**config.mk**
```make
export PLATFORM = asap7
export DESIGN_NAME = seg_display_scanner
export DESIGN_NICKNAME = d
export VERILOG_FILES = /design/src/rtl/seg_display_scanner.sv
export SDC_FILE = /design/constraint.sdc
export NUM_CORES = 1
export LEC_CHECK = 0
export ABC_AREA = 1
export BUFFER_PORTS_ARGS = -buffer_cell BUFx2_ASAP7_75t_R
export CELL_PAD_IN_SITES_DETAIL_PLACEMENT = 0
export CELL_PAD_IN_SITES_GLOBAL_PLACEMENT = 2
export CORE_ASPECT_RATIO = 1.4
export CORE_MARGIN = 1
export CORE_UTILIZATION = 40
export CORNER = TC
export CTS_BUF_LIST = BUFx16f_ASAP7_75t_R
export DETAILED_ROUTE_END_ITERATION = 10
export MAX_ROUTING_LAYER = M5
export PLACE_DENSITY = 0.9
export SKIP_CTS_REPAIR_TIMING = 1
export SYNTH_ARGS = -nofsm -noshare
export SYNTH_HDL_FRONTEND = slang
export SYNTH_SLANG_ARGS = --single-unit
```
**constraint.sdc**
```tcl
# times in ps, capacitances in fF
create_clock -name clock -period 1130 [get_ports clock]
set_clock_uncertainty 15 [all_clocks]
set_input_delay 0 -clock clock [delete_from_list [all_inputs] [get_ports clock]]
set_output_delay 0 -clock clock [all_outputs]
set_load 2 [all_outputs]
```
**src/rtl/seg_display_scanner.sv**
```systemverilog
`default_nettype none
// ============================================================================
// Module      : seg_display_scanner
// Description : Time-multiplexed seven-segment driver with per-digit blank and
//               blink, 16-level PWM brightness and frame-synchronous latching.
// Revision    : 1.0 - initial release
// ============================================================================
module seg_display_scanner #(
    parameter int DIGITS       = 8,
    parameter int SCAN_DIV     = 12500,
    parameter int BLINK_FRAMES = 250
) (
    input  logic                  clock,
    input  logic                  reset,
    input  logic                  enable,
    input  logic [4*DIGITS-1:0]   number,
    input  logic [DIGITS-1:0]     dp,
    input  logic [DIGITS-1:0]     blank_mask,
    input  logic [DIGITS-1:0]     blink_mask,
    input  logic [3:0]            brightness,
    output logic [DIGITS-1:0]     digit_sel,
    output logic [7:0]            segment,
    output logic                  frame_start
);

    localparam int STEP  = SCAN_DIV / 16;
    localparam int SUB_W = (STEP > 1) ? $clog2(STEP) : 1;
    localparam int IDX_W = (DIGITS > 1) ? $clog2(DIGITS) : 1;
    localparam int BLK_W = (BLINK_FRAMES > 1) ? $clog2(BLINK_FRAMES) : 1;

    localparam logic [SUB_W-1:0] SUB_LAST = SUB_W'(STEP - 1);
    localparam logic [IDX_W-1:0] IDX_LAST = IDX_W'(DIGITS - 1);
    localparam logic [BLK_W-1:0] BLK_LAST = BLK_W'(BLINK_FRAMES - 1);
    localparam logic [3:0]       PWM_LAST = 4'hF;

    // Slot position is kept as {r_pwm, r_sub}: slot_cnt = r_pwm*STEP + r_sub,
    // so the PWM phase falls out directly without a divider.
    logic [SUB_W-1:0]    r_sub;
    logic [3:0]          r_pwm;
    logic [IDX_W-1:0]    r_idx;
    logic [BLK_W-1:0]    r_blk;
    logic                r_blink_phase;

    logic [4*DIGITS-1:0] r_num;
    logic [DIGITS-1:0]   r_dp;
    logic [DIGITS-1:0]   r_blank;
    logic [DIGITS-1:0]   r_blink;
    logic [3:0]          r_bri;

    logic                w_sub_wrap;
    logic                w_slot_wrap;
    logic                w_frame_wrap;
    logic                w_blink_wrap;
    logic                w_latch;

    logic [4*DIGITS-1:0] w_num;
    logic [DIGITS-1:0]   w_dp;
    logic [DIGITS-1:0]   w_blank;
    logic [DIGITS-1:0]   w_blink;
    logic [3:0]          w_bri;

    logic [3:0]          w_nib;
    logic [6:0]          w_glyph;
    logic [DIGITS-1:0]   w_onehot;
    logic                w_lit;
    logic                w_dark;

    assign w_sub_wrap   = (r_sub == SUB_LAST);
    assign w_slot_wrap  = w_sub_wrap && (r_pwm == PWM_LAST);
    assign w_frame_wrap = w_slot_wrap && (r_idx == IDX_LAST);
    assign w_blink_wrap = w_frame_wrap && (r_blk == BLK_LAST);
    assign w_latch      = (r_idx == '0) && (r_pwm == 4'd0) && (r_sub == '0);

    always_ff @(posedge clock) begin
        if (reset) begin
            r_sub         <= '0;
            r_pwm         <= 4'd0;
            r_idx         <= '0;
            r_blk         <= '0;
            r_blink_phase <= 1'b0;
        end else begin
            r_sub <= w_sub_wrap ? '0 : r_sub + 1'b1;
            if (w_sub_wrap) begin
                r_pwm <= r_pwm + 4'd1;
            end
            if (w_slot_wrap) begin
                r_idx <= w_frame_wrap ? '0 : r_idx + 1'b1;
            end
            if (w_frame_wrap) begin
                r_blk <= w_blink_wrap ? '0 : r_blk + 1'b1;
            end
            if (w_blink_wrap) begin
                r_blink_phase <= ~r_blink_phase;
            end
        end
    end

    always_ff @(posedge clock) begin
        if (reset) begin
            r_num   <= '0;
            r_dp    <= '0;
            r_blank <= '0;
            r_blink <= '0;
            r_bri   <= 4'd0;
        end else if (w_latch) begin
            r_num   <= number;
            r_dp    <= dp;
            r_blank <= blank_mask;
            r_blink <= blink_mask;
            r_bri   <= brightness;
        end
    end

    // On the latch cycle the shadows are still stale, so decode from the live
    // inputs; every cycle of the frame then sees the same snapshot.
    assign w_num   = w_latch ? number     : r_num;
    assign w_dp    = w_latch ? dp         : r_dp;
    assign w_blank = w_latch ? blank_mask : r_blank;
    assign w_blink = w_latch ? blink_mask : r_blink;
    assign w_bri   = w_latch ? brightness : r_bri;

    assign w_nib    = w_num[{r_idx, 2'b00} +: 4];
    assign w_onehot = DIGITS'(1) << r_idx;
    assign w_lit    = (r_pwm <= w_bri);

    always_comb begin
        w_glyph = 7'h00;
        case (w_nib)
            4'h0: w_glyph = 7'h3F;
            4'h1: w_glyph = 7'h06;
            4'h2: w_glyph = 7'h5B;
            4'h3: w_glyph = 7'h4F;
            4'h4: w_glyph = 7'h66;
            4'h5: w_glyph = 7'h6D;
            4'h6: w_glyph = 7'h7D;
            4'h7: w_glyph = 7'h07;
            4'h8: w_glyph = 7'h7F;
            4'h9: w_glyph = 7'h6F;
            4'hA: w_glyph = 7'h77;
            4'hB: w_glyph = 7'h7C;
            4'hC: w_glyph = 7'h39;
            4'hD: w_glyph = 7'h5E;
            4'hE: w_glyph = 7'h79;
            4'hF: w_glyph = 7'h71;
            default: w_glyph = 7'h00;
        endcase
    end

    // The final cycle of each slot is always dark so two digits are never
    // driven back to back.
    assign w_dark = !enable
                  || w_blank[r_idx]
                  || (w_blink[r_idx] && r_blink_phase)
                  || !w_lit
                  || w_slot_wrap;

    always_ff @(posedge clock) begin
        if (reset) begin
            digit_sel   <= '0;
            segment     <= 8'h00;
            frame_start <= 1'b0;
        end else begin
            digit_sel   <= w_dark ? '0 : w_onehot;
            segment     <= w_dark ? 8'h00 : {w_dp[r_idx], w_glyph};
            frame_start <= w_latch;
        end
    end

endmodule
`default_nettype wire

```
==> summary.txt, run 1 <==
Power and ir drop
  • Clk pwr share: 35.4%
  • Switch share: 29.64%
  • NetSw: 0.08754 mW
  • Register share of total power: 40.8%
  • Power, Total: 0.2953 mW
  • Cell Int Power: 0.2077 mW
  • Leak: 96.46 nW
  • Pwr dens: 2561 nW/µm²
  • Proportion of power drawn by combinational gates: 23.8%
  • Worst VDD drop: 1.011 mV

Timing
  • Final setup fails: 0
  • Period utilisation layout: 60.04%
  • Relative slew slack: 25.79%
  • Final min period: 678.5 ps
  • Final Max Tran Viols: 0
  • Setup tns final: 0 ps
  • Fmax: 1474 MHz
  • RSZ-0062 raised after global routing: no
  • Final Hold Vio Count: 1
  • Hold Worst Slack: -0.2015 ps
  • Slew of the pin with the lowest slew margin: 237.5 ps

Logic synthesis
  • Most frequently used cell type in the post-synthesis netlist: INVx1
  • Compound-cell area share of the yosys netlist: 25.29%
  • Mapped Area: 100.6 µm²
  • Post-synth top cells: INVx1, DFFHQNx1, NOR2x1, OAI21x1, AOI21x1
  • Adder-Cell Fraction of Synth Area: 0%
  • Simple-gate area share of the yosys netlist: 32.19%
  • Ys Warns: 2
  • Yosys reg bits: 103
  • Synth async-reset ratio: 0%
  • Post-synthesis xor/xnor area fraction: 1.275%
  • Post-synth top area share: 29.86%
  • Area contributors post-synth: DFFHQNx1, OAI21x1, AOI21x1
  • Yosys cell types: 34
  • Cell taking the most area after synthesis: DFFHQNx1
  • Largest family of logic cells by synthesized area: simple AND/OR/NAND/NOR gates
  • Synth Net Count: 885
  • Top_reg_cell synth: DFFHQNx1
  • Seq/Total Area, Yosys: 29.86%
  • Synthesized area per cell: 0.1224 µm²
  • Syn Inst Count: 822

Worst setup path
  • Kind of critical path: register to register
  • Data arrival time of the critical path: 706 ps
  • CP Launch Type: register
  • Req. time, crit path: 1157 ps
  • CP cell instances: NAND2x2 -> NOR2x2 -> NAND3x2 -> BUFx3 -> NOR2x2 -> BUFx3 -> NAND2x1 -> INVx1 -> OAI21x1 -> NAND2x1 -> OAI21x1 -> NAND2x2 -> NOR2x1 -> NOR2x1 -> NOR2x1 -> AOI21x1
  • Crit end category: register
  • Top cell by count, worst path: NOR2x1
  • CP max stage delay: 123 ps
  • Worst path slowest cell: DFFHQNx1
  • Crit path max fanout: 56

Place
  • Placed instance count: 1001
  • Number of port buffers: 79
  • Gp weighted congestion: 0.5996
  • Cell Area, Placed: 105.2 µm²
  • Dpl hpwl: 1477 µm

CTS
  • Clk slew on worst S/H paths: 12 ps
  • H-Tree Depth: 3
  • CTS tree: built
  • Worst-skew pair later-pin latency: 50 ps
  • Root buffer cell: BUFx16f
  • Clock Path Buffers: 2
  • Clock buffer count from CTS: 9
  • CTS Sinks: 103

Die
  • Core area: 248.5 µm²
  • Die Y-Extent: 20.76 µm
  • IO Count: 80
  • Die Wd: 15.40 µm
  • Num rows: 69
  • Initial Util: 40.49%
  • Die area: 319.8 µm²

Finish
  • Design area: 115.3 µm²
  • Syn-to-layout area delta: 14.64%
  • Final cell count without fillers: 1107
  • Layout cell share with drive strength beyond 1: 31.17%
  • Antenna Diode Count: 0
  • Final Core Density: 46.41%
  • Nets: 1028

Run
  • Number of max-cap violations: 0

Routing
  • Via count: 6982
  • # DRC: 0
  • Initial DRC count: 122
  • Post-route ant nets: 0
  • DRT Pass-1 Iters: 4
  • Wire length per cell: 1.862 µm
  • DR vias/cell: 6.307
  • Final wirelength: 2061 µm

GRT
  • GRT Residual Overflow: 0
  • Global-route wire length before repair: 3237 µm
  • Vias in the first global route: 6466
  • Pin count of the biggest net entering global routing: 62
  • Gr usage total: 10.32%

Worst hold path
  • Class of the worst hold path: primary input to register

Outcome
  • Failing checks: hold timing
  • Status: finished with violations
## state kept, by name, indices dropped and copies added (netlist names), 3 cells and up
register and flops:
digit_sel 8, r_blink 8, r_pwm 4, r_blk 8
r_num 32, r_dp 8, r_bri 4, r_idx 3
r_sub 10, r_blank 8, segment 8
## path summary, 6_finish.rpt
path / startpoint / end / slack (ps) / depth (start not counted)
setup / recovery: r_idx[2] / segment[3] / 452 / 16
hold / removal: number[6] / r_num[6] / -0.2 / 4
setup reg to reg: r_idx[2] / segment[3] / 452 / 16
hold reg to reg: r_bri[0] / r_bri[0] / 50 / 2
## layout by cell type, fill, tap and decap left out, drive strengths merged
cell type,n
OR2,2
NOR3,26
NOR2,100
OA21,43
OR4,1
BUF,185
NAND2,80
NAND3,23
AND4,1
INV,136
AND2,29
AOI22,2
AOI21,73
OR5,1
OR3,14
AND5,1
XOR2,6
XNOR2,2
OAI21,82
AO21,25
AND3,30
OA211,2
AO22,2
DFFHQN,103
## per-layer routing
metal,track usage (%),wire length [µm],up-vias
M7,-,0,-
M6,-,0,0
M5,2.295,61,0
M4,1.503,80,66
M3,18.02,1123,222
M2,16.29,795,3778
M1,-,-,2916
## power by group through the flow
stage | clock network (mW) | logic, mW | registers, mW
finish | 0.105 | 0.0702 | 0.121
global route | 0.109 | 0.0738 | 0.121
CTS | 0.106 | 0.0650 | 0.121
detailed placement | 0 | 0.0649 | 0.123
global placement | 0 | 0.0647 | 0.123
floorplan | 0 | 0.0607 | 0.123
## through the flow
stage,worst slack [ps],hold WS (ps)
floorplan,733.4,-5.836
global placement,461.1,22.11
detailed placement,454.0,22.42
CTS,453.4,-33.13
global route,422.6,0.1349
finish,451.5,-0.2015
## cells by family after synthesis
logic type	Yosys count
DFF	103
AOI/OAI and AO/OA	229
buffers and inverters	174
and+or+nand+nor	308
xor gates and xnor gates	8
## area by class of cell
cell class                 instances  area, µm²
timing repair buffer             175      12.83
sequential                       103      30.03
inverter                         131      5.832
fill                            1345      133.2
clock inverter                     5     0.2916
clock buffer                      10      3.208
multi-input combinational        545      59.11
tap                              138      4.024
## worst max-delay path, delay by kind of cell (launching register included)
family / cells / cell delay, ps
AOI/OAI and AO/OA: 3 / 46
buffers and inverters: 3 / 201
DFF: 1 / 123
and+or+nand+nor: 10 / 252
Power figures use the tool's default switching activity.
==> inputs of run 2 (changes only) <==
Settings changed: ABC_AREA 1 to 0, CORE_UTILIZATION 40 to 34, PLACE_DENSITY 0.9 to 0.83.
Clock period 1130 ps to 620 ps, I/O delays scaled along.
==> run 2 against run 1 <==
The run still ends with hold timing unresolved. Via count decreased by 18%. Critical endpoint is now segment[6]. Global-route usage decreased by 0.70 points. Power increased by 84%. Sequential share of layout area increased by 6.1 points. Cell count decreased by 22%. Utilization decreased by 2.9 points. Critical path type unchanged. Flip-flop and latch count unchanged. Setup slack got worse by 320 ps. Maximum frequency increased by 38%. Largest cell class unchanged. Register-to-register slack got worse by 320 ps. Sequential power increased by 91%.
==> summary.txt, run 2 <==
Outcome
  • Failing checks: hold timing
  • Status: finished with violations

Logic synthesis
  • Area contributors post-synth: DFFHQNx1, OA211x2, NAND2x1
  • Yosys reg bits: 103
  • Ys Warns: 2
  • Cell taking the most area after synthesis: DFFHQNx1
  • Post-synthesis xor/xnor area fraction: 1.296%
  • Post-synth top cells: DFFHQNx1, OA211x2, NAND2x1, AND3x1, INVx1
  • Synthesized area per cell: 0.1331 µm²
  • Seq/Total Area, Yosys: 40.45%
  • Synth async-reset ratio: 0%
  • Syn Inst Count: 558
  • Simple-gate area share of the yosys netlist: 28.23%
  • Compound-cell area share of the yosys netlist: 23.37%
  • Synth Net Count: 621
  • Most frequently used cell type in the post-synthesis netlist: DFFHQNx1
  • Mapped Area: 74.26 µm²
  • Largest family of logic cells by synthesized area: simple AND/OR/NAND/NOR gates
  • Top_reg_cell synth: DFFHQNx1
  • Adder-Cell Fraction of Synth Area: 0.3534%
  • Yosys cell types: 37
  • Post-synth top area share: 40.45%

Finish
  • Max reg flops: 32
  • Nets: 793
  • Antenna Diode Count: 0
  • Filler cell count: 1090
  • Commonest non-fill, non-tap cell in the layout: BUFx2
  • Syn-to-layout area delta: 25.90%
  • Largest reg by FF count: r_num
  • Layout cell share with drive strength beyond 1: 48.30%
  • Regs by FF count: r_num (32), r_sub (10)
  • Most frequent cells in the layout: BUFx2, DFFHQNx1, OA211x2, NAND2x1, AND3x1

Worst hold path
  • Hold Startpoint: blink_mask[1]
  • Class of the worst hold path: primary input to register
  • WHS Path Cells: 5
  • Hold Crit Endpoint: r_blink[1]

Routing
  • Via count: 5734
  • Wire length per cell: 2.034 µm
  • Post-route ant nets: 0
  • # DRC: 0
  • DR top layer: M5
  • Initial DRC count: 76
  • Final wirelength: 1755 µm
  • DRT Pass-1 Iters: 4
  • DRT M2 WL: 667 µm
  • DR vias/cell: 6.644
  • M4 wire length: 103 µm
  • DR WL M3: 923 µm

CTS
  • CTS Sinks: 103
  • Worst-skew pair later-pin latency: 50 ps
  • Clk slew on worst S/H paths: 13 ps
  • CTS tree: built
  • Clock buffer count from CTS: 9
  • Root buffer cell: BUFx16f
  • Clock Path Buffers: 2
  • H-Tree Depth: 3

Die
  • Die Wd: 14.49 µm
  • Initial Util: 34.60%
  • Die area: 282.3 µm²
  • Core area: 214.6 µm²
  • Num rows: 64
  • IO Count: 80
  • Die Y-Extent: 19.49 µm

Timing
  • Final Max Tran Viols: 0
  • RSZ-0062 raised after global routing: no
  • Relative slew slack: 26.24%
  • Final setup fails: 0
  • Period utilisation layout: 79.40%
  • Setup tns final: 0 ps
  • Hold Worst Slack: -1.085 ps
  • Slew of the pin with the lowest slew margin: 236.0 ps
  • Final min period: 492.3 ps
  • Fmax: 2031 MHz
  • Final Hold Vio Count: 1

Worst setup path
  • Crit path max fanout: 25
  • Worst path slowest cell: OR3x1
  • Req. time, crit path: 646 ps
  • Kind of critical path: register to register
  • Crit end category: register
  • R2r setup slk: 128 ps
  • Data arrival time of the critical path: 519 ps
  • CP cell instances: NAND2x1 -> OR3x1 -> OA211x2 -> OR4x1 -> AO31x2 -> OA211x2 -> OA211x2 -> OA211x2
  • Worst reg2reg path endpoint: segment[6]
  • RR Startpoint: r_sub[0]
  • Reg2reg path depth: 8
  • Top cell by count, worst path: OA211x2
  • CP max stage delay: 103 ps
  • CP Launch Type: register

Run
  • Number of max-cap violations: 0

Power and ir drop
  • Power, Total: 0.5420 mW
  • Worst VDD drop: 2.025 mV
  • Pwr dens: 5798 nW/µm²
  • Leak: 82.06 nW

Place
  • Gp weighted congestion: 0.6204
  • Dpl hpwl: 1263 µm
  • Number of port buffers: 79

GRT
  • Pin count of the biggest net entering global routing: 62
  • Vias in the first global route: 5117
  • Global-route wire length before repair: 2665 µm
  • Gr usage total: 9.621%
  • GRT Residual Overflow: 0
run 2: cell type report:
type / instances / area [µm²] / share of cell area [%]
inverter: 43 / 1.895 / 2.027
clock buffer: 10 / 3.208 / 3.431
sequential: 103 / 30.03 / 32.13
timing repair buffer: 198 / 14.65 / 15.67
clock inverter: 6 / 0.4228 / 0.4523
tap: 128 / 3.732 / 3.993
multi-input combinational: 375 / 39.54 / 42.30
run 2: metrics by stage:
| stage | hold slack (ps) | setup slack (ps) | instances | area [µm²] | util, % |
|---|---|---|---|---|---|
| floorplan | 4.402 | 205.2 | 558 | 74.26 | - |
| global placement | 20.89 | 141.3 | 739 | 81.98 | 38.20 |
| detailed placement | 21.09 | 137.6 | 739 | 81.98 | 38.20 |
| CTS | -35.97 | 130.2 | 755 | 85.61 | 39.89 |
| global route | 0.1728 | 115.2 | 863 | 93.49 | 43.56 |
| finish | -1.085 | 127.7 | 863 | 93.49 | 43.56 |
run 2: worst max-delay path by stage:
stage / from / endpoint / cells past startpoint
3_5_place_dp: r_sub[0] / segment[5] / 8
5_1_grt: r_sub[0] / segment[6] / 8
4_1_cts: r_sub[0] / segment[6] / 8
2_1_floorplan: r_sub[3] / segment[1] / 9
3_3_place_gp: r_sub[0] / segment[5] / 8
6_report: r_sub[0] / segment[6] / 8
run 2: kinds of logic after synthesis:
group                    Yosys count
adder cells (fa/ha/maj)            2
flip-flops                       103
AO/OA/AOI/OAI                    142
AND/OR/NAND/NOR                  225
XOR/XNOR                           6
buffers and inverters             80
run 2: critical path, delay by kind of cell (launching register included):
family	cells	cell delay, ps
AOI/OAI and AO/OA	5	212
and+or+nand+nor	3	167
DFF	1	70
run 2: routing by layer:
metal,GRT usage (%),vias up
M1,-,2334
M2,15.50,3109
M3,15.88,232
M4,2.089,59
M5,2.275,0
M6,-,0
M7,-,-
run 2: power by group:
| part | switching [mW] | total (mW) | internal (mW) |
|---|---|---|---|
| logic | 0.0579 | 0.118 | 0.0600 |
| clock network | 0.0789 | 0.193 | 0.114 |
| registers | 0.00945 | 0.231 | 0.222 |
| total | 0.146 | 0.542 | 0.396 |
==> inputs of run 3 (changes only) <==
Settings changed: CORE_UTILIZATION 34 to 38, PLACE_DENSITY 0.83 to 0.87.
Clock period 620 ps to 490 ps, I/O delays scaled along.
==> run 3 against run 2 <==
Final area shrank 0.33%. Largest cell class unchanged. Sequential share of layout area rose by 0.11 points. Critical endpoint unchanged. Setup slack worse by 88 ps. The flow still finishes with violations (hold timing). Die area down 9.3%. Flip-flop and latch count unchanged. Sequential power rose by 26%. Highest routed layer unchanged.
==> summary.txt, run 3 (synthesis gave the netlist of run 2 again) <==
CTS
  • Root buffer cell: BUFx16f
  • CTS Sinks: 103
  • Clk slew on worst S/H paths: 16 ps
  • Clock buffer count from CTS: 9
  • H-Tree Depth: 3
  • Clock Path Buffers: 2
  • CTS tree: built
  • Worst-skew pair later-pin latency: 51 ps

Die
  • Num rows: 60
  • Die Y-Extent: 18.54 µm
  • Die area: 256.1 µm²
  • Initial Util: 38.94%
  • Die Wd: 13.81 µm
  • IO Count: 80
  • Core area: 190.7 µm²

Timing
  • Final Max Tran Viols: 0
  • RSZ-0062 raised after global routing: no
  • Hold Worst Slack: -2.331 ps
  • Final Hold Vio Count: 7
  • Relative slew slack: 58.78%
  • Final setup margin: 39.81 ps
  • Final setup fails: 0
  • Final min period: 450.2 ps
  • Period utilisation layout: 91.88%
  • Setup tns final: 0 ps
  • Slew of the pin with the lowest slew margin: 131.9 ps
  • Fmax: 2221 MHz

Worst hold path
  • Class of the worst hold path: primary input to register

Worst setup path
  • CP Launch Type: register
  • Req. time, crit path: 518 ps
  • Kind of critical path: register to register
  • Crit path max fanout: 8
  • Data arrival time of the critical path: 478 ps
  • Crit end category: register

Place
  • Number of port buffers: 79
  • Place WS: 44.24 ps
  • Placed instance count: 740
  • Gp weighted congestion: 0.6036
  • Cell Area, Placed: 82.58 µm²
  • Dpl hpwl: 1217 µm

GRT
  • Global-route wire length before repair: 2563 µm
  • Gr usage total: 10.22%
  • Pin count of the biggest net entering global routing: 62
  • Vias in the first global route: 5038
  • GRT Residual Overflow: 0

Power and ir drop
  • Leak: 82.30 nW
  • Clk pwr share: 33.8%
  • Power, Total: 0.6665 mW
  • Switch share: 26.98%
  • NetSw: 0.1798 mW
  • Proportion of power drawn by combinational gates: 22.4%
  • Worst VDD drop: 2.160 mV
  • Register share of total power: 43.8%
  • Pwr dens: 7153 nW/µm²
  • Cell Int Power: 0.4866 mW

Routing
  • Final wirelength: 1693 µm
  • DRT Pass-1 Iters: 4
  • Via count: 5697
  • Initial DRC count: 114
  • DR vias/cell: 6.663
  • # DRC: 0
  • Wire length per cell: 1.980 µm
  • Post-route ant nets: 0

Finish
  • Most frequent cells in the layout: BUFx2, DFFHQNx1, OA211x2, NAND2x1, AND3x1
  • Syn-to-layout area delta: 25.49%
  • Design area: 93.18 µm²
  • Antenna Diode Count: 0
  • Final cell count without fillers: 855
  • Layout cell share with drive strength beyond 1: 48.16%
  • Commonest non-fill, non-tap cell in the layout: BUFx2
  • Max reg flops: 32
  • Nets: 795
  • Largest reg by FF count: r_num
  • Regs by FF count: r_num (32), r_sub (10)

Outcome
  • Failing checks: hold timing
  • Status: finished with violations

Run
  • Number of max-cap violations: 0
==> run 3: layout make-up <==
type                            count  area [µm²]
Fill cell                         983       97.53
Timing Repair Buffer              200       14.99
Clock inverter                      5      0.3499
Tap cell                          120       3.499
Clock buffer                        9       2.887
Inverter                           43       1.881
Multi-Input combinational cell    375       39.54
Sequential cell                   103       30.03
==> run 3: worst max-delay path, cell delays in order, from the launching register on <==
cell	delay (ps)
DFFHQNx1	67
OR4x1	43
OR4x1	53
OR2x6	35
OR4x1	62
AND3x1	28
OA211x2	40
OA211x2	51
OA211x2	45
==> run 3: power by group through the flow <==
stage          Clock (mW)  Combinational (mW)  Sequential (mW)
2_1_floorplan           0               0.111            0.297
3_3_place_gp            0               0.134            0.299
3_5_place_dp            0               0.135            0.299
4_1_cts             0.227               0.136            0.293
5_1_grt             0.234               0.157            0.293
6_report            0.225               0.149            0.292
==> run 3: per-stage QoR <==
step           hold slack, ps  util, %
5_1_grt                 1.033    48.86
3_3_place_gp            20.92    43.30
4_1_cts                -35.06    45.00
3_5_place_dp            21.04    43.30
6_report               -2.331    48.86
2_1_floorplan           4.402        -
==> run 3: layer usage <==
layer	track usage [%]	wire length (µm)	vias up	share of wire (%)
M5	2.701	61	0	3.6
M4	1.986	95	60	5.6
M6	-	0	0	0
M1	-	-	2336	-
M2	16.62	649	3064	38
M3	16.71	887	237	52
M7	-	0	-	0
==> run 3: final timing paths <==
path | from | to | slack, ps | cells after the start
worst max-delay path | r_sub[3] | segment[6] | 40 | 8
worst min-delay path | reset | r_num[21] | -2 | 3
worst max register to register | r_sub[3] | segment[6] | 40 | 8
worst min register to register | r_blink[0] | r_blink[0] | 43 | 1
